## src/rtl/conv1d_pkg.sv

```systemverilog
// Shared types and arithmetic helpers for the streaming 1-D convolver.
package conv1d_pkg;

    typedef enum logic [1:0] {
        LOAD_F  = 2'd0,
        LOAD_X  = 2'd1,
        COMPUTE = 2'd2
    } state_t;

    // Width of the generic saturation datapath; covers any ACCW up to 64.
    localparam int SAT_W = 64;

    function automatic int calc_accw(input int width, input int lenf);
        return 2 * width + $clog2(lenf);
    endfunction

    function automatic int calc_ngroup(input int size, input int p);
        return (size + p - 1) / p;
    endfunction

    // Values for the default configuration (WIDTH=16, LENX=16, LENF=4, P=2).
    localparam int ACCW   = calc_accw(16, 4);
    localparam int NGROUP = calc_ngroup(13, 2);

    // Clamp a full-precision sum into a signed width-bit range, then
    // optionally zero negative results; caller keeps the low width bits.
    function automatic logic signed [SAT_W-1:0] sat_relu(
        input logic signed [SAT_W-1:0] acc,
        input logic                    relu,
        input int                      width
    );
        logic signed [SAT_W-1:0] hi, lo, r;
        hi = (64'sd1 <<< (width - 1)) - 64'sd1;
        lo = -(64'sd1 <<< (width - 1));
        if (acc > hi)      r = hi;
        else if (acc < lo) r = lo;
        else               r = acc;
        if (relu && (r < 64'sd0)) r = '0;
        return r;
    endfunction

endpackage

```

## src/rtl/conv_mac_lane.sv

```systemverilog
// One multiply-accumulate lane. acc presents the running sum including the
// current cycle's product, so the controller can write back on the last tap.
module conv_mac_lane #(
    parameter int WIDTH = 16,
    parameter int ACCW  = 34
) (
    input  logic                    clk,
    input  logic                    reset,
    input  logic                    clr,
    input  logic                    en,
    input  logic signed [WIDTH-1:0] x,
    input  logic signed [WIDTH-1:0] f,
    output logic signed [ACCW-1:0]  acc
);

    logic signed [ACCW-1:0]    acc_q;
    logic signed [2*WIDTH-1:0] prod;
    logic signed [ACCW-1:0]    base;

    // Full-precision product added to either zero (first tap) or the held sum.
    always_comb begin
        prod = x * f;
        base = clr ? '0 : acc_q;
        acc  = en ? base + ACCW'(prod) : base;
    end

    // Hold the partial sum between taps.
    always_ff @(posedge clk or negedge reset) begin
        if (!reset) acc_q <= '0;
        else        acc_q <= acc;
    end

endmodule

```

## src/rtl/conv1d_stream_p.sv

```systemverilog
// Streaming valid-mode 1-D convolver: runtime-loaded filter, P parallel MAC
// lanes, single final saturation, optional ReLU, output buffer that drains
// while the next X frame loads.
module conv1d_stream_p
    import conv1d_pkg::*;
#(
    parameter  int WIDTH = 16,
    parameter  int LENX  = 16,
    parameter  int LENF  = 4,
    parameter  int P     = 2,
    localparam int SIZE  = LENX - LENF + 1
) (
    input  logic             clk,
    input  logic             reset,
    input  logic [WIDTH-1:0] s_data_in_f,
    input  logic             s_valid_f,
    output logic             s_ready_f,
    input  logic [WIDTH-1:0] s_data_in_x,
    input  logic             s_valid_x,
    output logic             s_ready_x,
    input  logic             relu_en,
    output logic [WIDTH-1:0] m_data_out_y,
    output logic             m_valid_y,
    input  logic             m_ready_y
);

    localparam int ACC_W   = calc_accw(WIDTH, LENF);
    localparam int N_GROUP = calc_ngroup(SIZE, P);
    localparam int XCW     = $clog2(LENX + 1);
    localparam int FCW     = $clog2(LENF + 1);
    localparam int PW      = $clog2(SIZE + 1);
    localparam int GW      = $clog2(N_GROUP + 1);
    localparam int XIW     = (LENX > 1) ? $clog2(LENX) : 1;
    localparam int KW      = (LENF > 1) ? $clog2(LENF) : 1;
    localparam int IW      = (SIZE > 1) ? $clog2(SIZE) : 1;

    state_t                  state;
    logic [XCW-1:0]          xcnt;
    logic [FCW-1:0]          fcnt;
    logic [GW-1:0]           g;
    logic [KW-1:0]           k;
    logic [PW-1:0]           rd, wr, rd_nx, wr_nx, n_wr;
    logic                    relu_q;
    logic signed [WIDTH-1:0] xbuf [LENX];
    logic signed [WIDTH-1:0] fbuf [LENF];
    logic [WIDTH-1:0]        obuf [SIZE];

    logic                        hs_f, hs_x, hs_y, last_tap, x_full_nx, empty_nx;
    logic [P-1:0]                lane_on;
    logic [P-1:0][WIDTH-1:0]     lane_x;
    logic [P-1:0][WIDTH-1:0]     lane_y;
    logic signed [ACC_W-1:0]     lane_acc [P];

    assign s_ready_f    = (state == LOAD_F);
    assign s_ready_x    = (state == LOAD_X) && (xcnt < XCW'(LENX));
    assign m_valid_y    = (rd < wr);
    assign m_data_out_y = obuf[rd[IW-1:0]];
    assign hs_f         = s_valid_f & s_ready_f;
    assign hs_x         = s_valid_x & s_ready_x;
    assign hs_y         = m_valid_y & m_ready_y;
    assign last_tap     = (state == COMPUTE) && (k == KW'(LENF - 1));
    assign x_full_nx    = (xcnt == XCW'(LENX)) || (hs_x && (xcnt == XCW'(LENX - 1)));

    // Lane i of group g owns y[g*P+i]; lanes past SIZE stay cleared.
    for (genvar i = 0; i < P; i++) begin : g_lane
        logic [31:0] yi, xi;
        always_comb begin
            yi = 32'(g) * 32'(P) + 32'(i);
            xi = yi + 32'(k);
        end
        assign lane_on[i] = (state == COMPUTE) && (yi < 32'(SIZE));
        assign lane_x[i]  = (xi < 32'(LENX)) ? xbuf[xi[XIW-1:0]] : '0;
        assign lane_y[i]  = WIDTH'(sat_relu(SAT_W'(lane_acc[i]), relu_q, WIDTH));

        conv_mac_lane #(.WIDTH(WIDTH), .ACCW(ACC_W)) u_lane (
            .clk   (clk),
            .reset (reset),
            .clr   ((k == '0) || !lane_on[i]),
            .en    (lane_on[i]),
            .x     (lane_x[i]),
            .f     (fbuf[k]),
            .acc   (lane_acc[i])
        );
    end

    // Next pointer values: group write advances wr, a drain of the last
    // entry clears both so the buffer reads as empty again.
    always_comb begin
        n_wr = '0;
        for (int i = 0; i < P; i++) n_wr = n_wr + PW'(lane_on[i]);
        rd_nx = rd;
        wr_nx = wr;
        if (last_tap) wr_nx = wr + n_wr;
        if (hs_y) begin
            rd_nx = rd + PW'(1);
            if (rd_nx == PW'(SIZE)) begin
                rd_nx = '0;
                wr_nx = '0;
            end
        end
        empty_nx = (rd_nx == '0) && (wr_nx == '0);
    end

    // Controller: filter load, X frame load, grouped MAC sequencing.
    always_ff @(posedge clk or negedge reset) begin
        if (!reset) begin
            state  <= LOAD_F;
            xcnt   <= '0;
            fcnt   <= '0;
            g      <= '0;
            k      <= '0;
            relu_q <= 1'b0;
            for (int i = 0; i < LENX; i++) xbuf[i] <= '0;
            for (int i = 0; i < LENF; i++) fbuf[i] <= '0;
        end else begin
            case (state)
                LOAD_F: if (hs_f) begin
                    fbuf[fcnt[KW-1:0]] <= s_data_in_f;
                    if (fcnt == FCW'(LENF - 1)) begin
                        fcnt  <= '0;
                        state <= LOAD_X;
                    end else begin
                        fcnt <= fcnt + FCW'(1);
                    end
                end
                LOAD_X: begin
                    if (hs_x) begin
                        xbuf[xcnt[XIW-1:0]] <= s_data_in_x;
                        xcnt                <= xcnt + XCW'(1);
                        if (xcnt == '0) relu_q <= relu_en;
                    end
                    if (x_full_nx && empty_nx) begin
                        state <= COMPUTE;
                        g     <= '0;
                        k     <= '0;
                    end
                end
                COMPUTE: begin
                    if (last_tap) begin
                        k <= '0;
                        if (g == GW'(N_GROUP - 1)) begin
                            g     <= '0;
                            xcnt  <= '0;
                            state <= LOAD_X;
                        end else begin
                            g <= g + GW'(1);
                        end
                    end else begin
                        k <= k + KW'(1);
                    end
                end
                default: state <= LOAD_F;
            endcase
        end
    end

    // Output buffer: group writeback at wr, drain from rd.
    always_ff @(posedge clk or negedge reset) begin
        if (!reset) begin
            rd <= '0;
            wr <= '0;
            for (int i = 0; i < SIZE; i++) obuf[i] <= '0;
        end else begin
            rd <= rd_nx;
            wr <= wr_nx;
            for (int i = 0; i < P; i++)
                if (last_tap && lane_on[i]) obuf[IW'(wr + PW'(i))] <= lane_y[i];
        end
    end

endmodule

```

## config.mk

```make
export PLATFORM = asap7
export DESIGN_NAME = conv1d_stream_p
export DESIGN_NICKNAME = d
export VERILOG_FILES = /design/src/rtl/conv1d_pkg.sv /design/src/rtl/conv_mac_lane.sv /design/src/rtl/conv1d_stream_p.sv
export SDC_FILE = /design/constraint.sdc
export NUM_CORES = 2
export LEC_CHECK = 0
export BUFFER_PORTS_ARGS = -buffer_cell BUFx2_ASAP7_75t_R
export CORE_ASPECT_RATIO = 1.2
export CORE_UTILIZATION = 65
export CORNER = BC
export DETAILED_ROUTE_END_ITERATION = 7
export PLACE_DENSITY = 0.84
export SLEW_MARGIN = 20
export SYNTH_ARGS = -nofsm -noshare
export SYNTH_HDL_FRONTEND = slang
export SYNTH_SLANG_ARGS = --single-unit
```

## constraint.sdc

```tcl
# times in ps, capacitances in fF
create_clock -name clk -period 1422 [get_ports clk]
set_input_delay 284.4 -clock clk [delete_from_list [all_inputs] [get_ports clk]]
set_output_delay 284.4 -clock clk [all_outputs]
set_load 3 [all_outputs]
```

# After elaboration in Yosys (flattened, before gate mapping)
# Cells that the tools add are included.
[totals]
rom_bits = 0
ram_bits = 0
inputBits = 38
ff_bits = 620
mem_count = 0
latch_bits = 0
out_inout_bits = 19
[classes]
n_bitwise = 11
shifts = 0
add_sub_neg = 13
reduce_logical = 33
n_eq_ne = 14
order_cmp = 24
multipliers = 2
mux = 61
div = 0
[ops]
columns = ["operator", "n"]
rows = [
  ["bitwise mux 208 bit", 2],
  ["two-way mux 208 bit", 2],
  ["bitwise mux 256 bit", 1],
  ["two-way mux 16 bit", 16],
  ["two-way mux 64 bit", 4],
  ["binary-select mux 16 bit (select 4 bit)", 3],
  ["demux 16 bit (select 4 bit)", 3],
  ["two-way mux 34 bit", 4],
  ["less-than comparator 64 x 1 -> 1 bit (second input constant)", 2],
  ["adder 34 x 32 -> 34 bit", 2],
  ["> comparator 34 x 16 -> 1 bit (second input constant)", 2],
  ["less-than comparator 34 x 16 -> 1 bit (second input constant)", 2],
  ["bitwise mux 64 bit", 1],
  ["multiplier 16 x 16 -> 32 bit", 2],
  ["binary-select mux 16 bit (select 2 bit)", 1],
  ["demux 16 bit (select 2 bit)", 1],
  [">= comparator 5 bit (second input constant)", 6],
  ["inverter 4 -> 5 bit", 6],
  ["two-way mux 4 bit", 5],
  ["logical AND 1 bit", 15],
  ["less-than comparator 5 x 1 -> 1 bit (second input constant)", 3],
  ["two-way mux 5 bit", 3],
  ["two-way mux 2 bit", 7],
  ["two-way mux 3 bit", 4],
  ["41 further kinds", 61],
]

# Depth between registers and ports, before layout
[depth]
depth_word = 19
mapped_depth = 45
ltp_nobuf = 36

# Modules after synthesis
# Synthesis repeated with hierarchy kept, for this count alone.
[hier_totals]
cells_unflattened = 7215
area_unflattened_um2 = 882.177
[by_module_without_submodules]
columns = ["mod", "area_each_um2", "n_inst", "seq_area_each_um2", "cells_each"]
rows = [
  ["conv1d_stream_p", 507.559, 1, 209.252, 3775],
  ["conv_mac_lane", 187.309, 2, 12.889, 1720],
]

# Least setup slack after synthesis
# Ideal clock, no wire load.
[synth_timing]
kind = "flip-flop to flip-flop"
from = "reg k[0]"
to = "reg obuf[103] (netlist name)"
path_slack_ps = 361.0
path_stages_with_launch = 39
arrival_time_ps = 1046.2
t_required_ps = 1407.2
setup_time_ps = 14.8
path_buffers = 11
period_less_slack_ps = 1061.0
path_cell_list = "DFFASRHQNx1 -> BUFx6f -> BUFx2 -> BUFx3 -> BUFx2 -> BUFx2 -> BUFx2 -> BUFx2 -> BUFx2 -> BUFx2 -> BUFx2 -> OA211x2 -> OR3x1 -> AO33x2 -> AND2x2 -> FAx1 -> XNOR2x1 -> OR3x2 -> [... 3 more ...] -> FAx1 -> INVx1 -> AND2x2 -> NAND2x1 -> AO21x1 -> OAI21x1 -> OR5x1 -> AO211x2 -> OA211x2 -> OR3x1 -> AND2x2 -> INVx1 -> AND5x1 -> AND5x1 -> AO31x2 -> BUFx6f -> AO211x2 -> OA211x2"
[synth_between]
elab_chain_cells = 19
word_cells_on_any_way = 51
[synth_rtl]
columns = ["item", "line_no", "text"]
rows = [
  ["start: declaration", "conv1d_stream_p.sv:41", "logic [KW-1:0] k;"],
  ["start signal: assignment", "conv1d_stream_p.sv:149", "k <= k + KW'(1);"],
  ["adder 4 x 2 -> 5 bit", "conv1d_stream_p.sv:69", "xi = yi + 32'(k);"],
  ["inverter 4 -> 5 bit (not written as such)", "conv1d_stream_p.sv:72", "assign lane_x[i] = (xi < 32'(LENX)) ? xbuf[xi[XIW-1:0]] : '0;"],
  ["binary-select mux 16 bit (select 4 bit)", "conv1d_stream_p.sv:72", ""],
  ["two-way mux 16 bit (not written as such) (2 in a row)", "conv1d_stream_p.sv:72", ""],
  ["two-way mux 16 bit", "conv1d_stream_p.sv:72", ""],
  ["multiplier 16 x 16 -> 32 bit", "conv_mac_lane.sv:22", "prod = x * f;"],
  ["adder 34 x 32 -> 34 bit", "conv_mac_lane.sv:24", "acc = en ? base + ACCW'(prod) : base;"],
  ["two-way mux 34 bit *", "conv_mac_lane.sv:24", ""],
  ["via g_lane[0].u_lane.acc[20]", "conv_mac_lane.sv:13", "output logic signed [ACCW-1:0] acc"],
  ["[... 2 more ...]", "--", ""],
  ["two-way mux 64 bit *", "conv1d_pkg.sv:35", "if (acc > hi) r = hi;"],
  ["less-than comparator 64 x 1 -> 1 bit", "conv1d_pkg.sv:38", "if (relu && (r < 64'sd0)) r = '0;"],
  ["logical AND 1 bit", "conv1d_pkg.sv:38", ""],
  ["two-way mux 16 bit *", "conv1d_pkg.sv:38", ""],
  ["bitwise mux 208 bit *", "conv1d_stream_p.sv:167", "if (last_tap && lane_on[i]) obuf[IW'(wr + PW'(i))] <= lane_y[i];"],
  ["two-way mux 208 bit *", "conv1d_stream_p.sv:167", ""],
  ["bitwise mux 208 bit", "conv1d_stream_p.sv:167", ""],
  ["two-way mux 208 bit *", "conv1d_stream_p.sv:167", ""],
  ["end signal: indexed assignment", "conv1d_stream_p.sv:167", ""],
  ["end: declaration", "conv1d_stream_p.sv:46", "logic [WIDTH-1:0] obuf [SIZE];"],
]
# The timed path passes the listed nets; every way through them passes the cells marked *. The select of a mux whose other input is x is not followed.
# A chain may end at the register's enable or synchronous reset.

# Worst setup path after layout
[layout_timing]
from = "reg g[0]"
to = "reg obuf[108] (netlist name)"
[layout_between]
word_cells_on_any_way = 51
[layout_rtl]
columns = ["item", "line_no", "text"]
rows = [
  ["start: declaration", "conv1d_stream_p.sv:40", "logic [GW-1:0] g;"],
  ["start signal: assignment", "conv1d_stream_p.sv:146", "g <= g + GW'(1);"],
  ["adder 4 x 1 -> 5 bit *", "conv1d_stream_p.sv:68", "yi = 32'(g) * 32'(P) + 32'(i);"],
  ["adder 5 x 2 -> 6 bit", "conv1d_stream_p.sv:69", ""],
  ["inverter 4 -> 5 bit (not written as such)", "conv1d_stream_p.sv:72", ""],
  ["binary-select mux 16 bit (select 4 bit)", "conv1d_stream_p.sv:72", ""],
  ["two-way mux 16 bit (not written as such) (2 in a row)", "conv1d_stream_p.sv:72", ""],
  ["two-way mux 16 bit", "conv1d_stream_p.sv:72", ""],
  ["multiplier 16 x 16 -> 32 bit", "conv_mac_lane.sv:22", ""],
  ["adder 34 x 32 -> 34 bit", "conv_mac_lane.sv:24", ""],
  ["[... 1 more ...]", "--", ""],
  ["via g_lane[1].u_lane.acc[17]", "conv_mac_lane.sv:13", ""],
  ["less-than comparator 34 x 16 -> 1 bit", "conv1d_pkg.sv:36", "else if (acc < lo) r = lo;"],
  ["two-way mux 64 bit", "conv1d_pkg.sv:36", ""],
  ["two-way mux 64 bit *", "conv1d_pkg.sv:35", ""],
  ["less-than comparator 64 x 1 -> 1 bit", "conv1d_pkg.sv:38", ""],
  ["logical AND 1 bit", "conv1d_pkg.sv:38", ""],
  ["two-way mux 16 bit *", "conv1d_pkg.sv:38", ""],
  ["bitwise mux 208 bit *", "conv1d_stream_p.sv:167", ""],
  ["two-way mux 208 bit *", "conv1d_stream_p.sv:167", ""],
]
# Marks and branches as above.

==> results by group <==
Logic synthesis
  • Seq/Total Area, Yosys: 25.9%
  • Most frequent cell after synthesis: INVx1
  • Ys flop type: DFFASRHQNx1
  • Mapped Cells: between 7000 and 8000
  • Largest area contributor in the netlist: DFFASRHQNx1
  • Yosys warnings: 1
  • Asr flop ratio synth: 100%
  • Syn avg cell area: approximately 0.12 um^2
  • Top cells by area, synth: DFFASRHQNx1 (26%), FAx1 (13%), OA211x2 (7.3%), INVx1 (6.2%), NAND2x1 (5.3%)
  • Yosys top cell area share: 25.9%
  • Cell Area, Synth: 906 um^2
  • Netlist cell types: 48
  • Top post-synthesis cells by count: INVx1 (1275), DFFASRHQNx1 (620), OA211x2 (568)
  • Yosys reg bits: 620

GRT
  • Grt total ovfl: 0
  • First-pass GRT wire length: ~33000 um
  • GRT Overall Usage: ~17%
  • Largest net degree at the start of global routing: ~140
  • Vias in the first global route: ~61000

Worst setup path
  • Critical path type: reg2reg
  • Worst setup EP type: flop
  • CP Max Fanout: 83
  • Slowest-stage cell, CP: DFFASRHQNx1
  • Critical Path Most Common Cell: FAx1
  • Critical Path Max Stage Delay: 92 ps
  • Critical Path RT: 1485 ps
  • Startpoint type of the worst setup path: flop
  • Crit path arrival time: approximately 1300 ps

Run
  • Number of max-cap violations: 0

Cells and area
  • Cell Count, Final, Fillers Out: 7930
  • Layout area overhead: 2.68%
  • FF+latch area: 235 um^2
  • Multi-input combinational cell area: 575 um^2
  • Fillers: 6889
  • Nets: 8124
  • Share of cells above drive strength 1: 26.3%
  • Antenna diode count: 0

Floorplanning
  • Area of the core: 1390 um^2
  • Rows: 151
  • Die X: roughly 36 um
  • Die Area: about 1500 um^2
  • Vert. Die Dim: about 43 um
  • Top-Level Pins: 57
  • Initial core utilization: 65.3%

STA
  • Fmax: 782 MHz
  • Max Slew Vio Count: 0
  • Final setup fails: 0
  • Setup TNS: 0 ps
  • Period utilisation layout: 90.0%
  • Slew margin rel.: 23.0%
  • RSZ-0062 raised after global routing: no
  • Final hold vios: 0
  • Worst-Margin Slew: 246 ps
  • Skew final: 10.0 ps
  • Post-layout min period: 1280 ps

Clock tree
  • CTS H-tree depth: 2
  • CTS clk-pin slew, worst paths: about 15 ps
  • TritonCTS Buffers: 34
  • Post-cts gate resize count: 0
  • Hold_buf cts: 0
  • Postcts setup bufs: 0
  • CTS sink count: 620
  • TritonCTS clock tree: built
  • Clock Tree Buf Depth: 3
  • Root buf cell: BUFx8
  • Clock latency on the worst-skew pair: roughly 79 ps

Route
  • DR pass1 iterations: 5
  • WL/cell: 2.73 um
  • DRC: 0
  • Via/cell ratio: around 8.4
  • Post-route ant nets: 0
  • DR iter-0 viols: between 1500 and 2000
  • Via count: 66500
  • Drt total wl: between 20000 and 25000 um

Placed design
  • Placed insts: roughly 7900
  • DP HPWL: 15400 um
  • Port bufs: 56
  • Routability congestion estimate: 0.616

Outcome
  • Status: finished, final reports clean

Worst hold path
  • Hold Path Class: reg2reg
==> metrics by stage <==
stage / utilization [%] / hold slack, ps / instance area (um^2) / setup slack (ps)
2_1_floorplan: - / 38.8 / 933 / 361
3_3_place_gp: 65.9 / 40.7 / 914 / 192
3_5_place_dp: 65.9 / 41.1 / 914 / 185
4_1_cts: 67.0 / 41.4 / 929 / 170
5_1_grt: 67.1 / 42.3 / 931 / 124
6_report: 67.1 / 41.2 / 931 / 142
==> worst max-delay path, delay by kind of cell, from the launching register on <==
family / cells / cell delay [ps]
AOI/OAI and AO/OA: 5 / 176
adders and majority gates: 5 / 334
xor gates and xnor gates: 2 / 49
and+or+nand+nor: 12 / 360
DFF: 1 / 92
buffers and inverters: 4 / 140
==> routing by layer <==
metal  share of wire (%)  global-route usage (%)  vias to the layer above  wire length, um
M7                  0.12                   0.181                        -               27
M6                 0.078                  0.0557                        4               17
M5                   3.0                    3.20                       15              658
M4                    16                    4.02                      581             3560
M3                    54                    37.8                     6312            11800
M2                    26                    35.6                    37200             5610
M1                     -                       -                    22300                -
==> placed cells by master, fill, tap and decap left out, types with 186 or more instances in the layout <==
master       instances
AND2x2             534
AO21x1             523
INVx1             1275
TIEHIx1            620
AND3x1             186
OR3x1              225
DFFASRHQNx1        620
OA211x2            568
FAx1               559
NOR2x1             493
XNOR2x2            198
NAND2x1            545
==> flip-flops by register name (all words and copies together), names as in the netlist <==
name / cells
fbuf: 64
fcnt: 3
g: 3
g_lane.u_lane.acc_q: 68
k: 2
obuf: 208
rd: 4
relu_q: 1
state: 2
wr: 4
xbuf: 256
xcnt: 5
==> final cells by class <==
class	instances	share of cell area [%]
Tap cell	378	1.18
Clock inverter	9	0.205
Multi-Input combinational cell	4847	61.7
Inverter	1283	6.05
Sequential cell	620	25.3
Timing Repair Buffer	121	1.22
Clock buffer	52	1.43
Tie cell	620	2.91
==> worst paths after layout <==
kind | startpoint | endpoint | slack (ps) | depth (start not counted)
max | g[0]$_DFFE_PN0P_ | obuf[108]$_DFF_PN0_ | 142 | 28
min in group asynchronous | reset | obuf[169]$_DFF_PN0_ | 207 | 1
max in group asynchronous | reset | fbuf[25]$_DFFE_PN0P_ | 913 | 4
min reg2reg | obuf[73]$_DFF_PN0_ | obuf[73]$_DFF_PN0_ | 41 | 1
min | obuf[73]$_DFF_PN0_ | obuf[73]$_DFF_PN0_ | 41 | 1
max reg2reg | g[0]$_DFFE_PN0P_ | obuf[108]$_DFF_PN0_ | 142 | 28
==> cell families after synthesis <==
group	after synthesis	share of synthesized area [%]
xor+xnor	312	5.53
buf+inv	1804	10.7
compound gates	1650	21.9
flops	620	25.9
fa+ha+maj	648	13.9
simple gates	2237	22.0
other cells	1	0.00483
Power is not shown: default switching activity piles up to over one toggle a cycle in this logic, so the estimate is an artifact.
